## src/rtl/btn_debounce_pulse.sv

```systemverilog
// rtl/btn_debounce_pulse.sv - per-button synchroniser, debouncer and press/release pulse generator
// Optional auto-repeat of press pulses while held: define BTN_DEBOUNCE_AUTO_REPEAT_EN.
module btn_debounce_pulse #(
  parameter int N_BTN           = 2,
  parameter int DEBOUNCE_CYCLES = 1000000,
  parameter int CNT_W           = 20,
  parameter int REPEAT_DELAY    = 50000000,
  parameter int REPEAT_PERIOD   = 10000000,
  parameter int RPT_W           = 26
) (
  input  logic             clk,
  input  logic             initialise,
  input  logic [N_BTN-1:0] btn_raw,
  output logic [N_BTN-1:0] btn_level,
  output logic [N_BTN-1:0] btn_pulse,
  output logic [N_BTN-1:0] btn_release
);

  localparam logic [1:0] ST_STABLE_LO = 2'd0;
  localparam logic [1:0] ST_CHK_HI    = 2'd1;
  localparam logic [1:0] ST_STABLE_HI = 2'd2;
  localparam logic [1:0] ST_CHK_LO    = 2'd3;

  localparam logic [CNT_W-1:0] CNT_ONE  = CNT_W'(1);
  localparam logic [CNT_W-1:0] CNT_LAST = CNT_W'(DEBOUNCE_CYCLES - 1);

  // Parameter sanity: a counter too narrow for the debounce window, or a window
  // below two cycles, would silently shorten the debounce; the block below only
  // elaborates for such an invalid configuration so it stands out in elaboration logs.
  if ((DEBOUNCE_CYCLES < 2) || (CNT_W < 1) || (CNT_W < 31 && (2 ** CNT_W) <= DEBOUNCE_CYCLES)
      || (REPEAT_DELAY < 1) || (REPEAT_PERIOD < 1) || (RPT_W < 1)) begin : g_bad_config
    localparam bit CONFIG_ERROR = 1'b1;
  end

  for (genvar i = 0; i < N_BTN; i++) begin : g_btn
    logic             sync1_q;
    logic             sync2_q;
    logic [1:0]       state_q;
    logic [1:0]       state_d;
    logic [CNT_W-1:0] cnt_q;
    logic [CNT_W-1:0] cnt_d;
    logic             level_q;
    logic             level_d;
    logic             press_q;
    logic             press_d;
    logic             rel_q;
    logic             rel_d;
    logic             edge_rise;
    logic             edge_fall;

    // Two-flop synchroniser for the asynchronous raw input
    always_ff @(posedge clk) begin
      if (initialise) begin
        sync1_q <= 1'b0;
        sync2_q <= 1'b0;
      end else begin
        sync1_q <= btn_raw[i];
        sync2_q <= sync1_q;
      end
    end

    // Debounce FSM: a level change is accepted only after DEBOUNCE_CYCLES consecutive differing samples
    always_comb begin
      state_d = state_q;
      cnt_d   = cnt_q;
      level_d = level_q;
      case (state_q)
        ST_STABLE_LO: begin
          cnt_d = '0;
          if (sync2_q) begin
            state_d = ST_CHK_HI;
            cnt_d   = CNT_ONE;
          end
        end
        ST_CHK_HI: begin
          if (!sync2_q) begin
            state_d = ST_STABLE_LO;
            cnt_d   = '0;
          end else if (cnt_q == CNT_LAST) begin
            state_d = ST_STABLE_HI;
            cnt_d   = '0;
            level_d = 1'b1;
          end else begin
            cnt_d = cnt_q + CNT_ONE;
          end
        end
        ST_STABLE_HI: begin
          cnt_d = '0;
          if (!sync2_q) begin
            state_d = ST_CHK_LO;
            cnt_d   = CNT_ONE;
          end
        end
        ST_CHK_LO: begin
          if (sync2_q) begin
            state_d = ST_STABLE_HI;
            cnt_d   = '0;
          end else if (cnt_q == CNT_LAST) begin
            state_d = ST_STABLE_LO;
            cnt_d   = '0;
            level_d = 1'b0;
          end else begin
            cnt_d = cnt_q + CNT_ONE;
          end
        end
        default: begin
          state_d = ST_STABLE_LO;
          cnt_d   = '0;
          level_d = 1'b0;
        end
      endcase
    end

    assign edge_rise = level_d & ~level_q;
    assign edge_fall = ~level_d & level_q;

`ifdef BTN_DEBOUNCE_AUTO_REPEAT_EN
    localparam logic [RPT_W-1:0] RPT_ONE    = RPT_W'(1);
    localparam logic [RPT_W-1:0] RPT_D_LAST = RPT_W'(REPEAT_DELAY - 1);
    localparam logic [RPT_W-1:0] RPT_P_LAST = RPT_W'(REPEAT_PERIOD - 1);

    logic [RPT_W-1:0] rpt_q;
    logic [RPT_W-1:0] rpt_d;
    logic             rpt_phase_q;
    logic             rpt_phase_d;
    logic             rpt_fire;

    // Repeat timer: counts cycles spent continuously in STABLE_HI; phase 0 waits
    // for the initial delay, phase 1 produces the periodic repeats
    always_comb begin
      rpt_d       = '0;
      rpt_phase_d = 1'b0;
      rpt_fire    = 1'b0;
      if ((state_q == ST_STABLE_HI) && (state_d == ST_STABLE_HI)) begin
        rpt_phase_d = rpt_phase_q;
        if (!rpt_phase_q) begin
          if (rpt_q == RPT_D_LAST) begin
            rpt_fire    = 1'b1;
            rpt_d       = '0;
            rpt_phase_d = 1'b1;
          end else begin
            rpt_d = rpt_q + RPT_ONE;
          end
        end else begin
          if (rpt_q == RPT_P_LAST) begin
            rpt_fire = 1'b1;
            rpt_d    = '0;
          end else begin
            rpt_d = rpt_q + RPT_ONE;
          end
        end
      end
    end

    // Repeat timer state
    always_ff @(posedge clk) begin
      if (initialise) begin
        rpt_q       <= '0;
        rpt_phase_q <= 1'b0;
      end else begin
        rpt_q       <= rpt_d;
        rpt_phase_q <= rpt_phase_d;
      end
    end

    assign press_d = edge_rise | rpt_fire;
`else
    assign press_d = edge_rise;
`endif

    assign rel_d = edge_fall;

    // Debounce state, stable level and registered one-shot outputs
    always_ff @(posedge clk) begin
      if (initialise) begin
        state_q <= ST_STABLE_LO;
        cnt_q   <= '0;
        level_q <= 1'b0;
        press_q <= 1'b0;
        rel_q   <= 1'b0;
      end else begin
        state_q <= state_d;
        cnt_q   <= cnt_d;
        level_q <= level_d;
        press_q <= press_d;
        rel_q   <= rel_d;
      end
    end

    assign btn_level[i]   = level_q;
    assign btn_pulse[i]   = press_q;
    assign btn_release[i] = rel_q;
  end

endmodule

```

## config.mk

```make
export PLATFORM = asap7
export DESIGN_NAME = btn_debounce_pulse
export DESIGN_NICKNAME = d
export VERILOG_FILES = /design/src/rtl/btn_debounce_pulse.sv
export SDC_FILE = /design/constraint.sdc
export NUM_CORES = 1
export LEC_CHECK = 0
export BUFFER_PORTS_ARGS = -buffer_cell BUFx4_ASAP7_75t_R
export CORE_MARGIN = 0.75
export CORE_UTILIZATION = 25
export CORNER = WC
export CTS_CLUSTER_DIAMETER = 50
export DETAILED_ROUTE_END_ITERATION = 8
export GPL_TIMING_DRIVEN = 0
export MAX_ROUTING_LAYER = M5
export SLEW_MARGIN = 30
export SYNTH_ARGS = -nofsm -noshare
export SYNTH_HDL_FRONTEND = slang
export SYNTH_SLANG_ARGS = --single-unit
```

## constraint.sdc

```tcl
# times in ps, capacitances in fF
create_clock -name clk -period 450 [get_ports clk]
set_input_delay 67.5 -clock clk [delete_from_list [all_inputs] [get_ports clk]]
set_output_delay 67.5 -clock clk [all_outputs]
set_load 2 [all_outputs]
```

## Yosys cells after proc, flatten, opt, wreduce, memory -nomap -nowiden

Cells that the tools add are included.

- Register bits: 54
- Input port bits: 4
- Output and inout bits: 6
- Word-level logic and storage cells: 80

- Add/sub/neg operators: 2
- Eq/ne operators: 16
- Mux-type cells: 36
- Bitwise gates (word level): 8
- Reductions and logical operators: 4

Operator list:

| operator | count |
|---|---|
| one-hot mux 20 bit (4 select lines) | 2 |
| 2-to-1 mux 20 bit | 6 |
| adder 20 x 1 -> 20 bit, second input constant | 2 |
| equality test 20 bit, second input constant | 2 |
| 2-to-1 mux 2 bit | 12 |
| one-hot mux 2 bit (4 select lines) | 2 |
| 2-to-1 mux 1 bit | 12 |
| != test 3 bit, second input constant | 4 |
| equality test 2 bit, second input constant | 4 |
| != test 2 bit, second input constant | 4 |
| AND reduction 4 bit | 2 |
| bitwise AND 1 bit | 4 |
| equality test 2 x 1 -> 1 bit, second input constant | 2 |
| zero test 2 bit | 2 |
| inverter 1 bit | 4 |
| one-hot mux 1 bit (2 select lines) | 2 |

## Depth between registers and ports, before layout

Gate-level depths: netlist (run 1).

- Depth in word-level cells: 6
- Gate-level depth with buffers: 8
- Depth with buffers taken out: 5

## Least setup slack after synthesis (run 1)

OpenSTA, ideal clock, no wires.

- Path kind: reg-to-reg
- Start: register g_btn[1].cnt_q[0]
- End: register g_btn[1].cnt_q[17]
- Library setup time: 26.8 ps
- Arrival: 468.2 ps
- Required time: 423.2 ps
- Slack: -45.1 ps
- Stages on the path, launching flop included: 8
- Path buffers: 2
- Clock period less this slack: 495.1 ps
- Path through: DFFHQNx1 OR4x2 OR4x2 OR5x1 BUFx6f OAI21x1 OA211x2 BUFx6f

- Word-level cells in the longest chain between the ends: 4
- Elaborated cells between the ends (all ways): 6
- Those cells by class: 1 x add/sub; 1 x eq/ne; 4 x mux

RTL lines:

| what | RTL line | RTL |
|---|---|---|
| from (decl) | 40 | `logic [CNT_W-1:0] cnt_q;` |
| from (signal assigned) | 183 | `cnt_q <= cnt_d;` |
| adder 20 x 1 -> 20 bit / equality test 20 bit (equally long branches) | n/a |  |
| 2-to-1 mux 20 bit * | 79, 98 |  |
| 2-to-1 mux 20 bit (on tied branches) | 95, 76 |  |
| one-hot mux 20 bit (4 select lines) * | 67 | `case (state_q)` |

Every way passes the cells marked *; elsewhere a longest branch is shown, timed or not.
A chain may end at the register's enable or synchronous reset.

## Worst setup path in the final report (run 1)

- Start: register g_btn[1].cnt_q[0]
- End: register g_btn[1].cnt_q[16]

The elaborated chain is that of the path after synthesis.

==> impl_metrics.csv, run 1 <==
group,metric,value,unit
yosys,synthCells,258,
yosys,ys_types,27,
layout,n_antenna_cell,0,
cts,clock_sinks,54,
yosys,synth_top_area_cell,"DFFHQNx1",
timing,max-slew-margin-rel,70.4,%
floorplan,row_count,43,
floorplan,io_pins,10,
power,power_frac_seq,59.7,%
worst_setup_path,criticalPathCategory,"reg2reg",
detailed_routing,wl_m2,224,um
power,pwr-share-clk,37.8,%
timing,tightest_slew,94.9,ps
placed_design,dp_slack,-64.0,ps
power,cellLeakagePower,579,nW
placed_design,port_buffers,8,
layout,finalNonFillerCells,394,
power,pwr-share-comb,2.5,%
placed_design,place_inst,352,
timing,rsz0062_at_grt,"true",
layout,fill_cells,610,
detailed_routing,avgViaCountPerCell,5.62,
timing,finalCritPeriodShare,103,%
cts,cts-root-buf,"BUFx4",
detailed_routing,dr.pass1.iters,3,
cts,insertion_delay,86,ps
layout,fin_nets,311,
floorplan,die_y,13.3,um
worst_setup_path,worstPathRequired,517,ps
timing,slew_violations,0,
placed_design,dp_hpwl,344,um
detailed_routing,dr_wl_m4,18,um
power,p_int,150,uW
yosys,dominantRegCellSynth,"DFFHQNx1",
yosys,ys_ff_latch,54,
placed_design,place_congestion,0.505,
yosys,ys_seq_area_share,45.3,%
timing,setup_slack,-13.4,ps
timing,fin_skew,6.94,ps
layout,regArea,15.7,um2
yosys,synth_top_area_share,45.3,%
power,pwr_density_cell,4520,mW/mm2
timing,min_period,463,ps
floorplan,start_util,25.4,%
placed_design,place_area,38.1,um2
yosys,yosysWarnings,1,
power,worst_ir_drop_vdd,0.00192,V
global_route,gr-total-overflow,0,
timing,finalSetupViolCount,1,
layout,final_area,41.7,um2
yosys,syn_nets,262,
detailed_routing,vias,2215,
run_status,outcome,"finished with violations",
timing,max_freq,2160,MHz
yosys,syn_area_per_cell,0.135,um2
cts,numCtsBuffers,5,
hold_path,hp-class,"in2reg",
yosys,synthArstFlopShare,0,%
worst_setup_path,r2r_setup_slack,-13,ps
cts,hold_buffers,0,
cts,cts_buffer_depth,2,
worst_setup_path,crit_path_end_kind,"flip-flop",
detailed_routing,finalWirelength,520,um
yosys,netlist_area,34.7,um2
layout,final_core_util,30.5,%
detailed_routing,wl_per_cell,1.32,um
worst_setup_path,startpoint_type,"flip-flop",
global_route,grt_max_degree,17,
timing,hold_viol_final,0,
layout,drive_above_1_share,38.0,%
run,cap_violations,0,
worst_setup_path,path_max_fanout,7,
floorplan,die_area,177,um2
cts,cts_tree,"done",
layout,multi_input_area,16.3,um2
worst_setup_path,crit_arrival,530,ps
yosys,yosys-top-cells-area,"DFFHQNx1 45%, AND3x1 6.3%, NAND2x1 5.5%",
cts,path_clk_slew,45,ps
global_route,grt_pass1_wl,896,um
floorplan,core_area,137,um2
power,switchingPower,38.1,uW
run_status,violations,"setup timing",
detailed_routing,drc,0,
power,p_sw_share,20.2,%
detailed_routing,drt_iter0_markers,47,
detailed_routing,postRouteAntennaNets,0,
floorplan,die_w,13.3,um
global_route,gr-usage-all-layers,4.86,%
global_route,grt_pass1_vias,2158,
layout,layout-area-overhead-vs-synth,20.1,%
cts,cts_max_level,2,
detailed_routing,route.m3.wl,268,um
## flip-flops by register name, summed over array words and instances, names as in the netlist
| name | count |
|---|---|
| g_btn.level_q | 2 |
| g_btn.sync2_q | 2 |
| g_btn.press_q | 2 |
| g_btn.sync1_q | 2 |
| g_btn.state_q | 4 |
| g_btn.rel_q | 2 |
| g_btn.cnt_q | 40 |
## cell type report
class / instances / share of cell area (%)
Tap cell: 86 / 6.01
Buffer: 15 / 3.35
Multi-Input combinational cell: 161 / 39.0
Clock inverter: 1 / 0.175
Timing Repair Buffer: 46 / 8.74
Inverter: 24 / 2.52
Sequential cell: 54 / 37.7
Clock buffer: 7 / 2.45
## final timing paths
path,from,cells after the start,to
max,g_btn[1].cnt_q[0],6,g_btn[1].cnt_q[16]
min,initialise,2,g_btn[1].level_q
max reg2reg,g_btn[1].cnt_q[0],6,g_btn[1].cnt_q[16]
min reg2reg,g_btn[1].sync1_q,1,g_btn[1].sync2_q
## metrics by stage
stage               TNS [ps]  power [mW]  hold WS [ps]
finish                 -13.4       0.188          9.43
global route           -69.3       0.193          6.17
global placement        -446       0.122          72.1
floorplan               -172       0.121          71.3
CTS                    -21.4       0.189          8.52
detailed placement      -458       0.122          72.9
## layout by cell type (no fill, tap or decap), drive strengths merged
master	synthesis	final
BUF	19	68
AND2	13	13
OR4	7	7
OR5	6	6
NAND2	22	22
AO21	3	3
INV	24	25
DFFHQN	54	54
XOR2	8	8
XNOR2	3	3
OR3	18	18
OA21	4	4
AOI21	3	3
AND3	26	26
OR2	8	8
NOR2	7	7
OA211	6	6
AND4	7	7
AND5	8	8
OAI21	12	12
## logic make-up after synthesis
| kind of cell | after synthesis | share of synthesized area (%) |
|---|---|---|
| simple gates | 122 | 32.8 |
| flops | 54 | 45.3 |
| buf+inv | 43 | 7.81 |
| compound gates | 28 | 8.98 |
| xor+xnor | 11 | 5.08 |
## cell usage after synthesis, types with 4 or more instances
cell	n
DFFHQNx1	54
AND3x1	25
INVx1	24
NAND2x1	22
OR3x1	18
BUFx2	14
AND2x2	13
OAI21x1	12
AND5x1	8
XOR2x2	8
AND4x1	7
NOR2x1	7
OR2x2	7
OA211x2	6
OR5x1	5
OA21x2	4
OR4x1	4
## worst max-delay path, cell delays in order (launching register included)
cell and delay, ps:
DFFHQNx1 92, OR4x2 85, OR4x2 74, OR5x1 79, BUFx6f 36, XOR2x2 49
AND2x2 28
## metal layers
metal	part of all wire, %	track usage, %
M2	43	8.19
M3	52	7.79
M4	3.5	1.33
M5	1.5	0.778
M6	0	-
M7	0	-
## power by group through the flow
stage               Sequential [mW]  Combinational (mW)  Clock, mW
floorplan                     0.118             0.00324          0
global placement              0.118             0.00420          0
detailed placement            0.118             0.00422          0
CTS                           0.113             0.00460     0.0723
global route                  0.113             0.00486     0.0754
finish                        0.113             0.00463     0.0713
## timing repair
| item | in CTS | in global routing |
|---|---|---|
| setup buffers | 23 | 14 |
| pin swaps | 10 | 9 |
| gates resized for setup | 4 | 3 |
| cloned | 0 | 1 |
| setup endpoints to repair | 26 | 16 |
(Power assumes the default switching activity.)
==> run 2: changes to the inputs <==
--- a/config.mk
+++ b/config.mk
@@ -8,2 +8,3 @@
 export BUFFER_PORTS_ARGS = -buffer_cell BUFx4_ASAP7_75t_R
+export CORE_ASPECT_RATIO = 1.4
 export CORE_MARGIN = 0.75
@@ -13,3 +14,3 @@
 export DETAILED_ROUTE_END_ITERATION = 8
-export GPL_TIMING_DRIVEN = 0
+export GPL_TIMING_DRIVEN = 1
 export MAX_ROUTING_LAYER = M5
==> constraint.sdc (replaced) <==
# times in ps, capacitances in fF
create_clock -name clk -period 450 [get_ports clk]
set_input_delay 22.5 -clock clk [delete_from_list [all_inputs] [get_ports clk]]
set_output_delay 22.5 -clock clk [all_outputs]
set_load 2 [all_outputs]
==> impl_metrics.csv, run 2 (synthesis gave the netlist of run 1 again) <==
group,metric,value,unit
layout,fin_nets,300,
timing,max_freq,2290,MHz
layout,fill_cells,618,
layout,largest-register,"g_btn.cnt_q",
layout,drive_above_1_share,35.1,%
run,cap_violations,0,
timing,rsz0062_at_grt,"false",
placed_design,dp_hpwl,393,um
cts,cts_buffer_depth,2,
cts,insertion_delay,83,ps
worst_setup_path,startpoint_type,"flip-flop",
layout,final_area,40.8,um2
floorplan,core_area,137,um2
power,cellLeakagePower,526,nW
detailed_routing,postRouteAntennaNets,0,
run_status,outcome,"completed",
timing,setup-tns-final,0,ps
timing,hold_viol_final,0,
floorplan,die_w,11.5,um
layout,final_core_util,29.8,%
layout,layout-area-overhead-vs-synth,17.3,%
cts,cts_max_level,2,
cts,cts_tree,"done",
worst_setup_path,worstPathRequired,513,ps
global_route,grt_pass1_wl,896,um
detailed_routing,avgViaCountPerCell,5.47,
layout,n_antenna_cell,0,
floorplan,start_util,25.4,%
detailed_routing,drc,0,
layout,regArea,15.7,um2
global_route,grt_max_degree,16,
layout,layout_commonest_cell,"DFFHQNx1",
placed_design,place_area,39.5,um2
hold_path,hp-class,"in2reg",
timing,slew_violations,0,
timing,finalSetupViolCount,0,
floorplan,io_pins,10,
cts,clock_sinks,54,
detailed_routing,route.m3.wl,276,um
global_route,gr-total-overflow,0,
timing,min_period,437,ps
layout,largest_reg_flops,40,
layout,reg_top3,"g_btn.cnt_q x40, g_btn.state_q x4",
detailed_routing,vias,2177,
worst_setup_path,criticalPathCategory,"reg2reg",
timing,fin_skew,5.79,ps
timing,finalCritPeriodShare,97.1,%
power,worst_ir_drop_vdd,0.00149,V
worst_setup_path,crit_path_end_kind,"flip-flop",
floorplan,row_count,51,
cts,numCtsBuffers,5,
worst_setup_path,path_max_fanout,4,
global_route,grt_pass1_vias,2177,
detailed_routing,wl_per_cell,1.28,um
detailed_routing,dr.pass1.iters,2,
layout,multi_input_area,16.3,um2
detailed_routing,drt_iter0_markers,61,
placed_design,place_congestion,0.552,
cts,path_clk_slew,42,ps
power,pwr_density_cell,4190,mW/mm2
timing,hold_slack,23.7,ps
detailed_routing,dr_wl_m4,16,um
placed_design,port_buffers,9,
floorplan,die_y,15.4,um
detailed_routing,finalWirelength,509,um
floorplan,die_area,177,um2
cts,cts-root-buf,"BUFx4",
worst_setup_path,crit_arrival,500,ps
timing,max-slew-margin-rel,74.3,%
detailed_routing,wl_m2,207,um
timing,tightest_slew,82.2,ps
global_route,gr-usage-all-layers,4.71,%
layout,final_cell_mix,"54 x DFFHQNx1, 38 x BUFx2, 25 x AND3x1",
## run 2: changes by cell type in the layout (fill, tap and decap cells not counted), sizes merged
cell / delta
BUF: -12
## run 2: worst paths after layout
kind	from	to	slack, ps	depth (start not counted)
setup / recovery	g_btn[1].cnt_q[1]	g_btn[1].level_q	13	7
hold / removal	initialise	g_btn[0].state_q[0]	24	5
setup reg to reg	g_btn[1].cnt_q[1]	g_btn[1].level_q	13	7
hold reg to reg	g_btn[0].sync1_q	g_btn[0].sync2_q	68	1
## run 2: power by group
group | internal (mW) | leakage (nW) | switching [mW]
combinational | 0.00282 | 378 | 0.00212
sequential | 0.112 | 137 | 0.000633
clock | 0.0198 | 11.2 | 0.0333
## run 2: what timing repair did
item,CTS,global route
endpoints found under the setup margin,3,11
gates resized for setup,0,1
hold buffers,6,1
pin swaps,0,1
setup buffers,1,0
endpoints found under the hold margin,8,1
## run 2: area by class of cell
class                      count  share of cell area (%)
timing repair buffer          50                    9.84
tap                          102                    7.30
multi-input combinational    161                    39.9
inverter                      24                    2.58
sequential                    54                    38.6
clock inverter                 1                   0.179
clock buffer                   6                    1.54
## run 2: worst max-delay path, cell delays in order, from the launching register on
cell	delay (ps)
DFFHQNx1	90
BUFx2	45
OR5x2	82
OR2x2	42
BUFx2	34
OR5x1	70
AO21x1	37
AOI21x1	17
## run 2: routing by layer
metal | track usage (%) | up-vias | part of all wire [%]
M1 | - | 953 | -
M2 | 7.68 | 1161 | 41
M3 | 8.02 | 51 | 54
M4 | 1.07 | 12 | 3.1
M5 | 0.617 | 0 | 1.6
M6 | - | 0 | 0
M7 | - | - | 0
## run 2: per-stage QoR
step           power, mW  instances  setup WS (ps)
5_1_grt            0.175        398          0.814
2_1_floorplan      0.121        258          -45.0
6_report           0.171        398           13.0
3_3_place_gp       0.122        383          -6.48
3_5_place_dp       0.122        383          -9.46
4_1_cts            0.172        397           5.43
==> run 3: changes to the inputs <==
CORE_ASPECT_RATIO = not set   (was 1.4)
PLACE_DENSITY = 0.48   (was not set)
==> impl_metrics.csv, run 3 (synthesis gave the netlist of run 1 again) <==
group,metric,value,unit
layout,largest_reg_flops,40,
power,cellLeakagePower,544,nW
placed_design,place_congestion,0.571,
worst_setup_path,crit_arrival,509,ps
global_route,gr-total-overflow,0,
timing,max-slew-margin-rel,74.5,%
cts,cts_tree,"done",
timing,fin_skew,7.91,ps
layout,final_cell_mix,"54 x DFFHQNx1, 44 x BUFx2, 24 x INVx1, 24 x AND3x1, 22 x NAND2x1",
timing,min_period,440,ps
timing,hold_viol_final,0,
floorplan,start_util,25.4,%
timing,finalCritPeriodShare,97.7,%
timing,slew_violations,0,
floorplan,die_w,13.3,um
detailed_routing,vias,2227,
layout,final_area,41.1,um2
timing,max_freq,2270,MHz
worst_setup_path,startpoint_type,"flip-flop",
run_status,outcome,"completed",
detailed_routing,avgViaCountPerCell,5.74,
layout,fill_cells,608,
worst_setup_path,crit_path_end_kind,"flip-flop",
layout,fin_nets,305,
timing,setup-tns-final,0,ps
floorplan,die_area,177,um2
hold_path,hp-class,"in2reg",
placed_design,place_area,39.4,um2
cts,path_clk_slew,50,ps
floorplan,row_count,43,
placed_design,port_buffers,9,
global_route,grt_pass1_wl,949,um
cts,cts_buffer_depth,2,
global_route,gr-usage-all-layers,5.32,%
detailed_routing,wl_per_cell,1.42,um
layout,layout-area-overhead-vs-synth,18.4,%
layout,n_antenna_cell,0,
cts,numCtsBuffers,5,
timing,finalSetupViolCount,0,
cts,cts_max_level,2,
cts,cts_setup_buffers,0,
layout,reg_top3,"g_btn.cnt_q x40, g_btn.state_q x4",
timing,setup_slack,10.4,ps
cts,insertion_delay,89,ps
power,pwr_density_cell,4720,mW/mm2
layout,finalNonFillerCells,388,
power,worst_ir_drop_vdd,0.00187,V
placed_design,place_inst,373,
placed_design,dp_hpwl,413,um
layout,layout_commonest_cell,"DFFHQNx1",
worst_setup_path,path_max_fanout,7,
layout,final_core_util,30.1,%
layout,regArea,15.7,um2
layout,multi_input_area,16.3,um2
global_route,grt_pass1_vias,2215,
layout,drive_above_1_share,36.8,%
detailed_routing,postRouteAntennaNets,0,
detailed_routing,drc,0,
worst_setup_path,worstPathRequired,519,ps
global_route,grt_max_degree,18,
timing,rsz0062_at_grt,"false",
cts,cts-root-buf,"BUFx4",
floorplan,die_y,13.3,um
placed_design,dp_slack,0.0454,ps
timing,tightest_slew,81.5,ps
run,cap_violations,0,
layout,largest-register,"g_btn.cnt_q",
detailed_routing,finalWirelength,551,um
worst_setup_path,criticalPathCategory,"reg2reg",
cts,clock_sinks,54,
floorplan,core_area,137,um2
detailed_routing,dr.pass1.iters,4,
detailed_routing,drt_iter0_markers,58,
floorplan,io_pins,10,
[run 3: cell types whose count changed in the layout (fill, tap and decap cells not counted)]
cell    before  now
BUFx2       38   44
AND3x1      25   24
AND3x2       1    2
BUFx24       0    1
BUFx3        2    1
INVx3        1    0
INVx6        0    1
[run 3: critical path: stages, from the launching register on]
cell and delay, ps:
DFFHQNx1 87, OR4x2 75, OR4x2 83, OR5x1 78, BUFx6f 39, OAI21x1 17
AND3x2 42
[run 3: path summary, 6_finish.rpt]
path	startpoint	end	slack, ps	depth (start not counted)
max	g_btn[1].cnt_q[3]	g_btn[1].cnt_q[19]	10	6
min	initialise	g_btn[1].state_q[1]	18	5
max reg2reg	g_btn[1].cnt_q[3]	g_btn[1].cnt_q[19]	10	6
min reg2reg	g_btn[1].sync1_q	g_btn[1].sync2_q	71	1
[run 3: where the power goes]
group | switching (mW) | internal (mW)
Clock | 0.0383 | 0.0378
Sequential | 0.000529 | 0.112
Combinational | 0.00230 | 0.00298
Total | 0.0412 | 0.152
[run 3: cell type report]
class | instances | share of cell area (%)
timing repair buffer | 55 | 10.6
clock buffer | 7 | 2.59
multi-input combinational | 161 | 39.6
sequential | 54 | 38.3
tap | 86 | 6.10
clock inverter | 1 | 0.284
inverter | 24 | 2.55
[run 3: per-layer routing]
metal / vias up / global-route usage [%] / share of wire (%) / wire, um
M1: 964 / - / - / -
M2: 1209 / 8.95 / 45 / 250
M3: 40 / 8.40 / 49 / 271
M4: 14 / 1.39 / 3.3 / 18
M5: 0 / 1.09 / 1.8 / 10
M6: 0 / - / 0 / 0
M7: - / - / 0 / 0
[run 3: through the flow]
stage	total power [mW]	hold WS, ps
6_report	0.194	17.5
5_1_grt	0.199	15.3
4_1_cts	0.196	16.9
3_5_place_dp	0.122	60.1
3_3_place_gp	0.122	59.5
2_1_floorplan	0.121	32.1
[run 3: timing repair]
action	CTS	global route
resized for setup	0	1
cloned	0	0
hold buffers	7	0
endpoints found under the hold margin	8	0
setup endpoints to repair	3	9
pin swaps	1	1
